**config.mk**
```make
export PLATFORM = asap7
export DESIGN_NAME = ddr2_refresh_scheduler
export DESIGN_NICKNAME = d
export VERILOG_FILES = /design/src/rtl/ddr2_refresh_scheduler.sv
export SDC_FILE = /design/constraint.sdc
export NUM_CORES = 1
export LEC_CHECK = 0
export BUFFER_PORTS_ARGS = -buffer_cell BUFx2_ASAP7_75t_R
export CAP_MARGIN = 20
export CORE_AREA = 1 1 11.2 8.4
export CORNER = TC
export DETAILED_ROUTE_END_ITERATION = 10
export DIE_AREA = 0 0 12.2 9.4
export GPL_TIMING_DRIVEN = 0
export PLACE_DENSITY = 0.81
export SETUP_SLACK_MARGIN = 30.0
export SLEW_MARGIN = 20
export SYNTH_ARGS = -nofsm -noshare
export SYNTH_HDL_FRONTEND = slang
export SYNTH_SLANG_ARGS = --single-unit
```
**constraint.sdc**
```tcl
# times in ps, capacitances in fF
create_clock -name clk -period 390 [get_ports clk]
set_input_delay 19.5 -clock clk [delete_from_list [all_inputs] [get_ports clk]]
set_output_delay 19.5 -clock clk [all_outputs]
set_load 2 [all_outputs]
```
**src/rtl/ddr2_refresh_scheduler.sv**
```systemverilog
`default_nettype none
// ============================================================================
//  Module      : ddr2_refresh_scheduler
//  Description : AUTO REFRESH scheduler. Times tREFI intervals, accumulates
//                owed refreshes (postponement up to MAX_POSTPONE), requests
//                refresh slots via req/ack and holds the device off for tRFC.
//  Revision    : 1.0 - initial release
// ============================================================================
module ddr2_refresh_scheduler #(
    parameter int TREFI_CLK     = 1560,
    parameter int TRFC_CLK      = 26,
    parameter int MAX_POSTPONE  = 8,
    parameter int URGENT_THRESH = 4
) (
    input  logic        clk,
    input  logic        reset,
    input  logic        enable_i,
    input  logic        ref_ack_i,
    output logic        ref_req_o,
    output logic        ref_urgent_o,
    output logic        trfc_busy_o,
    output logic [3:0]  pending_o,
    output logic        overflow_o,
    output logic        proto_err_o,
    output logic [31:0] refresh_cnt_o
);

    localparam int ICW = (TREFI_CLK > 1) ? $clog2(TREFI_CLK) : 1;
    localparam int TCW = (TRFC_CLK > 1) ? $clog2(TRFC_CLK) : 1;

    localparam logic [ICW-1:0] INT_LAST  = ICW'(TREFI_CLK - 1);
    localparam logic [TCW-1:0] TRFC_LOAD = TCW'(TRFC_CLK - 1);
    localparam logic [3:0]     PEND_MAX  = 4'(MAX_POSTPONE);
    localparam logic [3:0]     PEND_URG  = 4'(URGENT_THRESH);

    typedef enum logic [1:0] {
        ST_IDLE = 2'd0,
        ST_REQ  = 2'd1,
        ST_TRFC = 2'd2
    } state_t;

    state_t         state;
    state_t         state_nx;
    logic [ICW-1:0] int_cnt;
    logic [TCW-1:0] trfc_cnt;
    logic [TCW-1:0] trfc_nx;
    logic [3:0]     pending;
    logic [3:0]     pending_nx;
    logic           tick;
    logic           ack_ok;

    // Tick fires on the TREFI_CLK-th enabled cycle; acks only count while requesting.
    assign tick   = enable_i && (int_cnt == INT_LAST);
    assign ack_ok = (state == ST_REQ) && ref_ack_i;

    // Interval counter: held at zero while disabled so re-enable restarts a full interval.
    always_ff @(posedge clk or posedge reset) begin
        if (reset) begin
            int_cnt <= '0;
        end else if (!enable_i || tick) begin
            int_cnt <= '0;
        end else begin
            int_cnt <= int_cnt + ICW'(1);
        end
    end

    // Next-state, owed-refresh count and tRFC countdown.
    always_comb begin
        state_nx   = state;
        trfc_nx    = trfc_cnt;
        pending_nx = pending;

        // Disabling clears the debt even if an ack is accepted in the same cycle.
        if (!enable_i) begin
            pending_nx = 4'd0;
        end else if (tick && !ack_ok) begin
            pending_nx = (pending == PEND_MAX) ? pending : pending + 4'd1;
        end else if (ack_ok && !tick) begin
            pending_nx = pending - 4'd1;
        end

        case (state)
            ST_IDLE: begin
                if (pending_nx != 4'd0) begin
                    state_nx = ST_REQ;
                end
            end
            ST_REQ: begin
                if (ack_ok) begin
                    state_nx = ST_TRFC;
                    trfc_nx  = TRFC_LOAD;
                end else if (!enable_i) begin
                    state_nx = ST_IDLE;
                end
            end
            ST_TRFC: begin
                // A started tRFC window always runs to completion.
                if (trfc_cnt == '0) begin
                    state_nx = (pending_nx != 4'd0) ? ST_REQ : ST_IDLE;
                end else begin
                    trfc_nx = trfc_cnt - TCW'(1);
                end
            end
            default: begin
                state_nx = ST_IDLE;
            end
        endcase
    end

    // State, pending and tRFC registers.
    always_ff @(posedge clk or posedge reset) begin
        if (reset) begin
            state    <= ST_IDLE;
            pending  <= 4'd0;
            trfc_cnt <= '0;
        end else begin
            state    <= state_nx;
            pending  <= pending_nx;
            trfc_cnt <= trfc_nx;
        end
    end

    // Sticky error flags and the accepted-refresh counter.
    always_ff @(posedge clk or posedge reset) begin
        if (reset) begin
            overflow_o    <= 1'b0;
            proto_err_o   <= 1'b0;
            refresh_cnt_o <= 32'd0;
        end else begin
            if (tick && !ack_ok && (pending == PEND_MAX)) begin
                overflow_o <= 1'b1;
            end
            if (ref_ack_i && (state != ST_REQ)) begin
                proto_err_o <= 1'b1;
            end
            if (ack_ok) begin
                refresh_cnt_o <= refresh_cnt_o + 32'd1;
            end
        end
    end

    // Outputs decoded from registered state only.
    assign ref_req_o    = (state == ST_REQ);
    assign trfc_busy_o  = (state == ST_TRFC);
    assign ref_urgent_o = (pending >= PEND_URG);
    assign pending_o    = pending;

endmodule
`default_nettype wire

```
======== Word level (Yosys, flattened, before mapping) ========
Index checks and enable logic that the tools add are counted.
storage, ports and cells
  register bits after elaboration ......... 56
  bits in latches ......................... 0
  bits in writable memories ............... 0
  bits in read-only memories .............. 0
  output and inout port bits .............. 41
  memories ................................ 0
cells by class
  $add $sub $neg .......................... 5
  $mul .................................... 0
  divide/modulo/power cells ............... 0
  order comparisons ....................... 1
  equal/unequal tests ..................... 10
  shift-type cells ........................ 0
  muxes and demuxes ....................... 14
  bitwise operators ....................... 0
  reductions and logical operators ........ 16
operators by type and width
  operator                                                           count
  adder 32 x 1 -> 32 bit, second input constant                      1
  two-way mux 4 bit                                                  4
  adder 11 x 1 -> 11 bit, second input constant                      1
  == test 11 bit, second input constant                              1
  two-way mux 11 bit                                                 1
  two-way mux 5 bit                                                  2
  one-hot mux 5 bit (2 select lines)                                 1
  two-way mux 2 bit                                                  4
  logical AND 1 bit                                                  6
  inequality test 2 x 1 -> 1 bit, second input constant              3
  one-hot mux 2 bit (3 select lines)                                 1
  AND reduction 3 bit                                                2
  logical NOT 5 bit                                                  1
  subtractor 5 x 1 -> 5 bit, second input constant                   1
  adder 4 x 1 -> 4 bit, second input constant                        1
  == test 4 bit, second input constant                               1
  greater-or-equal comparator 4 x 3 -> 1 bit, second input constant  1
  inequality test 2 bit, second input constant                       2
  nonzero test 4 bit                                                 1
  subtractor 4 x 1 -> 4 bit, second input constant                   1
  logical NOT 1 bit                                                  3
  inequality test 3 x 2 -> 1 bit, second input constant              1
  == test 2 x 1 -> 1 bit, second input constant                      1
  == test 2 bit, second input constant                               1
  other kinds (4)                                                    4

======== Depth between registers and ports, before layout ========
Gate-level depths: netlist (run 1).
  word-level depth ........................ 11
  depth in mapped cells ................... 9
  depth with buffers taken out ............ 7

======== Least setup slack after synthesis (run 1) ========
OpenSTA, ideal clock, no wires.
  path kind ............................... register -> register
  start point ............................. register state[1]
  end point ............................... register refresh_cnt_o[26]
  library setup time ...................... 26.7 ps
  arrival ................................. 329.8 ps
  path slack .............................. 33.5 ps
  stages on the path, launching flop included .. 10
  buffers on the path ..................... 2
  period minus slack after synthesis ...... 356.5 ps
  path through ............................ DFFASRHQNx1 > INVx2 > OR3x2 > OR5x1 > BUFx3 > OR4x1 > BUFx3 > OR3x1 > OR2x2 > XNOR2x1
on the way
  cells in the longest elaborated chain, start to end .. 2
ends and longest elaborated chain
  item                    RTL line  text
  start, declared         42        state_t state;
  start signal, assigned  117       state <= state_nx;
  == test 2 x 1 -> 1 bit  54        assign ack_ok = (state == ST_REQ) && ref_ack_i;
  logical AND 1 bit       54
  end signal, assigned    137       refresh_cnt_o <= refresh_cnt_o + 32'd1;
  end, declared           25        output logic [31:0] refresh_cnt_o
No other way between the ends.
A chain may end at the register's enable or synchronous reset.

======== Worst setup path after layout (run 1) ========
  start point ............................. register state[1]
  end point ............................... register refresh_cnt_o[12]
Same word-level chain as after synthesis.

==> results by group, run 1 <==
Critical path
  – Crit path DAT: ~400 ps
  – Req. time, crit path: 437 ps
  – R2r startpoint: state[1]
  – R2r worst-path depth: 9
  – Endpoint of the worst-slack reg-to-reg timing path: refresh_cnt_o[12]
  – Worst setup EP type: flip-flop
  – Crit Path Category: reg2reg
  – Max Fanout on Critical Path: 7
  – R2R Setup Slk: roughly 37 ps
  – CP startpoint kind: flip-flop

Layout
  – Fin nets: about 400
  – Post-Route Utilization: 0.686
  – Layout cell share with drive strength beyond 1: 0.344
  – Fillcell total: between 300 and 400
  – Diode count: 0
  – Area grow syn2layout: 25.2%

Yosys
  – Area contributors post-synth: DFFASRHQNx1 52%, XNOR2x2 12%, INVx1 5.1%
  – Synth Flop Type: DFFASRHQNx1
  – Top cell type's share of synthesized area: 0.523
  – Top-count cell post-synth: DFFASRHQNx1
  – Synth top cells by count: 56 x DFFASRHQNx1, 47 x INVx1, 31 x XNOR2x2
  – Post-synth top area cell: DFFASRHQNx1
  – YS warnings: 1
  – Avg Inst Size Synth: roughly 0.15 sq um
  – FFs w/ async S/R, synth: 1.00
  – Synth Register Bits: 56
  – Cells after synthesis: 263
  – Seq/Total Area, Yosys: 0.523
  – Post-synthesis cell type count: 29
  – Cell Area, Synth: approximately 41 sq um

CTS
  – TritonCTS Buffers: 5
  – Clock Latency Late Sink: roughly 61 ps
  – Post-CTS Resized: 0
  – H-tree depth: 2
  – Root buffer cell: BUFx2
  – CTS tree: built
  – Clk slew on worst S/H paths: roughly 52 ps
  – Clk buf depth: 2
  – Clock sinks: 56

STA
  – Slew Viols, Final: 0
  – Worst-Margin Slew: 59.3 ps
  – RSZ-0062 raised after global routing: no
  – Tmin final: approximately 350 ps
  – Setup total negative slack: 0 ps
  – Period utilization: 0.906
  – Max Freq: approximately 2800 MHz
  – Endpoints failing hold: 0
  – Final setup viols: 0
  – Rel. slew slack: 0.815
  – Clk_skew: between 7 and 8 ps

Floorplanning
  – IO Pins: 45
  – Die height: around 9.4 microns
  – Initial core utilization: 0.548
  – Row count: 27
  – Total die area: about 110 sq um
  – Core region area: 74.0 sq um
  – Die width: around 12 microns

Outcome
  – Status: finished, final reports clean

Pwr
  – Switching part of the total: 0.324
  – P_leak: about 38 nW
  – Total power: between 0.2 and 0.25 mW
  – Int Pwr: 0.162 mW
  – Switching power: 0.0779 mW
  – Logic pwr share: 0.130
  – Worst VDD drop: 0.00201 V
  – Power Density: approximately 4700 nW/um^2
  – Clock Power Share: 0.344
  – Portion of total power attributed to sequential cells: 0.526

Detailed routing
  – Vias per cell: roughly 6.0
  – Drt total wl: approximately 660 microns
  – Routed len/inst: around 1.5 microns
  – Remaining DRCs: 0
  – Detail Route Antenna Nets: 0
  – DRT iter0 DRCs: 31
  – TritonRoute pass-1 iters: 3
  – Via count: 2658

Global routing
  – Remaining global-route overflow: 0
  – Global-route wire length before repair: between 1 and 1.5 mm
  – Total GRT Usage: 0.0722
  – Largest net degree at the start of global routing: 27
  – Vias in the first global route: between 2000 and 2500

Placed design
  – HPWL Detailed: roughly 500 microns
  – Port Buffers: 44
  – Gpl congestion: 0.515

Min path
  – Class of the worst hold path: in2async

Job
  – Max-Cap Viols: 0
cells in the final DEF (no fill, tap or decap):
cell type / netlist / layout
BUFx2: 1 / 56
DFFASRHQNx1: 56 / 56
TIEHIx1: 1 / 56
INVx1: 47 / 46
XNOR2x2: 31 / 31
OR3x1: 20 / 20
AND3x1: 17 / 17
BUFx3: 2 / 14
AND2x2: 14 / 14
NAND2x1: 14 / 14
NOR2x1: 9 / 9
OR4x1: 8 / 8
OR2x2: 8 / 8
OAI21x1: 7 / 7
AO21x1: 7 / 7
OR5x1: 4 / 4
INVx2: 2 / 3
XNOR2x1: 2 / 2
AOI21x1: 2 / 2
AND4x1: 2 / 2
OR3x2: 1 / 1
AND5x1: 1 / 1
AOI221x1: 1 / 1
AO32x1: 1 / 1
AO22x1: 1 / 1
OA21x2: 1 / 1
AOI22x1: 1 / 1
NOR3x1: 1 / 1
XOR2x2: 1 / 1
CKINVDCx5p33: 0 / 1
INVx4: 0 / 1
BUFx10: 0 / 1
BUFx16f: 0 / 1
BUFx12: 0 / 1
state kept, by name (all words and copies together), names as in the netlist:
name           cells
refresh_cnt_o     32
int_cnt           11
trfc_cnt           5
pending_o          4
state              2
overflow_o         1
proto_err_o        1
stage by stage:
stage	instance area (sq um)	worst slack (ps)	hold slack [ps]	std cells
2_1_floorplan	43.0	33.5	23.0	318
3_3_place_gp	47.8	20.1	45.2	416
3_5_place_dp	48.3	20.0	36.5	418
4_1_cts	50.1	30.8	3.65	436
5_1_grt	50.8	28.5	1.18	444
6_report	50.8	36.6	4.53	444
final cells by class:
type	instances	area, sq um	share of cell area
sequential	56	21.2	0.418
multi-input combinational	154	16.9	0.332
timing repair buffer	64	5.25	0.103
tie	56	2.45	0.0482
inverter	49	2.19	0.0431
tap	54	1.57	0.0310
clock buffer	6	0.569	0.0112
clock inverter	2	0.408	0.00804
buffer	3	0.248	0.00488
per-layer routing:
metal	GRT usage	routed length, microns	vias to the layer above
M1	-	-	1029
M2	0.171	265	1487
M3	0.140	325	108
M4	0.0195	43	34
M5	0.0236	23	0
M6	0	0	0
M7	0	0	-
critical path, stage by stage, from the launching register on:
cell and delay (ps):
DFFASRHQNx1 72, INVx2 12, OR3x2 37, OR5x1 47
BUFx3 25, BUFx3 21, OR3x1 33, OR2x2 30
OR3x1 32, XNOR2x2 29
worst max path at each step:
stage / cells past startpoint / from / to
6_report: 9 / state[1] / refresh_cnt_o[12]
5_1_grt: 9 / state[1] / refresh_cnt_o[26]
4_1_cts: 8 / refresh_cnt_o[0] / refresh_cnt_o[26]
3_5_place_dp: 9 / state[1] / refresh_cnt_o[26]
3_3_place_gp: 9 / state[1] / refresh_cnt_o[26]
2_1_floorplan: 9 / state[1] / refresh_cnt_o[26]
power groups by stage:
stage	combinational [mW]	sequential [mW]	clock [mW]
floorplan	0.0211	0.130	0
CTS	0.0314	0.126	0.0840
finish	0.0313	0.126	0.0826
detailed placement	0.0300	0.131	0
global route	0.0332	0.127	0.0892
global placement	0.0278	0.131	0
cell families (layout without fill, tap and decap cells):
logic type | after synthesis | in the layout | synth area share
AOI/OAI and AO/OA | 21 | 21 | 0.0582
buffers and inverters | 52 | 124 | 0.0596
xor gates and xnor gates | 34 | 34 | 0.135
and+or+nand+nor | 99 | 99 | 0.223
DFF | 56 | 56 | 0.523
other | 1 | 56 | 0.00108
what timing repair did:
action	in CTS	in global routing
hold buffers	6	0
setup endpoints to repair	4	1
pin swaps	1	1
endpoints found under the hold margin	20	0
setup buffers	4	8
No activity file was read; power rests on OpenSTA's default activity.
==> run 2: changes to the inputs <==
--- a/config.mk
+++ b/config.mk
@@ -5,14 +5,15 @@
 export SDC_FILE = /design/constraint.sdc
 export NUM_CORES = 1
 export LEC_CHECK = 0
-export BUFFER_PORTS_ARGS = -buffer_cell BUFx2_ASAP7_75t_R
 export CAP_MARGIN = 20
-export CORE_AREA = 1 1 11.2 8.4
+export CORE_AREA = 1 1 11 8.2
 export CORNER = TC
+export CTS_CLUSTER_SIZE = 28
 export DETAILED_ROUTE_END_ITERATION = 10
-export DIE_AREA = 0 0 12.2 9.4
+export DIE_AREA = 0 0 12 9.2
+export DONT_BUFFER_PORTS = 1
 export GPL_TIMING_DRIVEN = 0
-export PLACE_DENSITY = 0.81
+export PLACE_DENSITY = 0.78
 export SETUP_SLACK_MARGIN = 30.0
 export SLEW_MARGIN = 20
 export SYNTH_ARGS = -nofsm -noshare
==> run 2 against run 1 <==
Combinational power decreased by 14%. Via count decreased by 4.6%. Clock skew decreased by 0.82 ps. Critical path type unchanged. Setup slack improved by 2.4 ps. Power increased by 2.9%. Final cell count decreased by 10%. Largest power group unchanged. Wire length decreased by 3.0%. Clock power increased by 14%.
==> results by group, run 2 (synthesis gave the netlist of run 1 again) <==
Outcome
  – Status: finished, final reports clean

Critical path
  – CP startpoint: state[1]
  – Max Fanout on Critical Path: 5
  – R2r worst-path depth: 9
  – Crit path DAT: around 390 ps
  – Endpoint of the worst-slack reg-to-reg timing path: refresh_cnt_o[26]
  – End point of the critical path: refresh_cnt_o[26]
  – R2r startpoint: state[1]
  – Worst setup EP type: flip-flop
  – Req. time, crit path: ~430 ps
  – CP startpoint kind: flip-flop
  – Crit Path Category: reg2reg
  – R2R Setup Slk: 39 ps

Job
  – Max-Cap Viols: 0

Global routing
  – Total GRT Usage: 0.0706
  – Remaining global-route overflow: 0
  – Vias in the first global route: approximately 2300
  – Global-route wire length before repair: ~1.0 mm
  – Largest net degree at the start of global routing: 22

CTS
  – Clock sinks: between 50 and 60
  – Clock Latency Late Sink: 59 ps
  – Root buffer cell: BUFx2
  – CTS tree: built
  – Clk buf depth: 2
  – Clk slew on worst S/H paths: roughly 46 ps
  – H-tree depth: 2
  – TritonCTS Buffers: 5

Placed design
  – Gpl congestion: between 0.5 and 0.6
  – HPWL Detailed: 473 microns
  – Port Buffers: 0
  – Post-DP Area: about 45 sq um
  – DP Worst Slack: approximately 14 ps

Detailed routing
  – Vias per cell: 6.36
  – Drt total wl: ~640 microns
  – M4 wire length: a little over 60 microns
  – M2 WL: between 200 and 300 microns
  – M3 WL post-DR: between 200 and 300 microns
  – Routed len/inst: between 1.5 and 2 microns
  – Detail Route Antenna Nets: 0
  – DRT iter0 DRCs: 89
  – TritonRoute pass-1 iters: 3
  – Remaining DRCs: 0
  – Via count: 2536

Layout
  – Biggest register: refresh_cnt_o
  – Fin nets: between 300 and 400
  – Multi-input logic area: 16.9 sq um
  – Diode count: 0
  – Area grow syn2layout: 17.4%
  – Post-route cell area: approximately 48 sq um
  – Fillcell total: 341
  – Largest register FFs: 32
  – Register area: roughly 21 sq um
  – Layout cell share with drive strength beyond 1: 0.262
  – Most frequent cells in the layout: 56 x DFFASRHQNx1, 56 x TIEHIx1, 46 x INVx1
  – Biggest regs: refresh_cnt_o: 32 flops, int_cnt: 11 flops, trfc_cnt: 5 flops

STA
  – Min setup slack post-route: approximately 40 ps
  – RSZ-0062 raised after global routing: yes
  – Rel. slew slack: 0.799
  – Tmin final: 351 ps
  – Endpoints failing hold: 0
  – Setup total negative slack: 0 ps
  – Clk_skew: 6.89 ps
  – Final setup viols: 0
  – Worst-Margin Slew: roughly 64 ps
  – Max Freq: 2850 MHz
  – Period utilization: 0.900
  – Slew Viols, Final: 0

Floorplanning
  – Core region area: 69.8 sq um
  – IO Pins: between 40 and 50
  – Row count: 26
  – Die width: roughly 12 microns
  – Die height: between 9 and 10 microns
  – Total die area: approximately 110 sq um
  – Initial core utilization: 0.582

Pwr
  – P_leak: ~34 nW
  – Worst VDD drop: 0.00213 V
  – Power Density: slightly above 5000 nW/um^2

Min path
  – Class of the worst hold path: in2reg
  – Critical hold path startpoint: ref_ack_i
[run 2: cell types whose count changed in the layout (fill, tap and decap cells not counted), sizes merged]
cell and delta:
INV -1, CKINVDC -1, BUF -41
[run 2: per-stage QoR]
step	utilization	total power, mW	instances	hold WS [ps]
floorplan	-	0.151	318	23.0
global placement	0.638	0.154	370	24.8
detailed placement	0.646	0.156	372	23.1
CTS	0.678	0.249	396	0.863
global route	0.683	0.255	399	1.32
finish	0.683	0.247	399	3.92
[run 2: worst min-delay path by stage]
stage,endpoint,slack (ps),cells past startpoint
global route,refresh_cnt_o[0],1,3
CTS,pending_o[1],0.9,3
finish,refresh_cnt_o[0],4,3
global placement,proto_err_o,25,2
floorplan,proto_err_o,23,2
detailed placement,refresh_cnt_o[11],23,1
[run 2: worst max-delay path: stages (launching register included)]
cell,delay [ps]
DFFASRHQNx1,72
INVx2,12
OR3x2,38
OR5x1,48
BUFx3,23
OR4x1,40
BUFx6f,21
OR3x1,35
OR2x2,29
XNOR2x1,12
[run 2: power breakdown]
| group | internal, mW | switching, mW | total [mW] |
|---|---|---|---|
| clock | 0.0432 | 0.0508 | 0.0940 |
| sequential | 0.121 | 0.00518 | 0.126 |
| combinational | 0.0103 | 0.0166 | 0.0269 |
[run 2: per-layer routing]
metal,track usage,part of all wire
M7,0,0
M6,0,0
M5,0.0142,0.030
M4,0.0266,0.096
M3,0.133,0.46
M2,0.173,0.41
[run 2: what timing repair did]
item / CTS / global route
setup buffers: 7 / 2
gates resized for setup: 0 / 1
pin swaps: 2 / 1
hold endpoints to repair: 68 / 1
setup endpoints to repair: 4 / 1
hold buffers: 9 / 1
[run 2: final cells by class]
class | count | share of cell area
flip-flops and latches | 56 | 0.446
inverters | 49 | 0.0459
clock buffers | 8 | 0.0199
plain buffers | 3 | 0.00643
well taps | 52 | 0.0318
repair buffers | 21 | 0.0441
multi-input cells | 154 | 0.355
tie cells | 56 | 0.0514
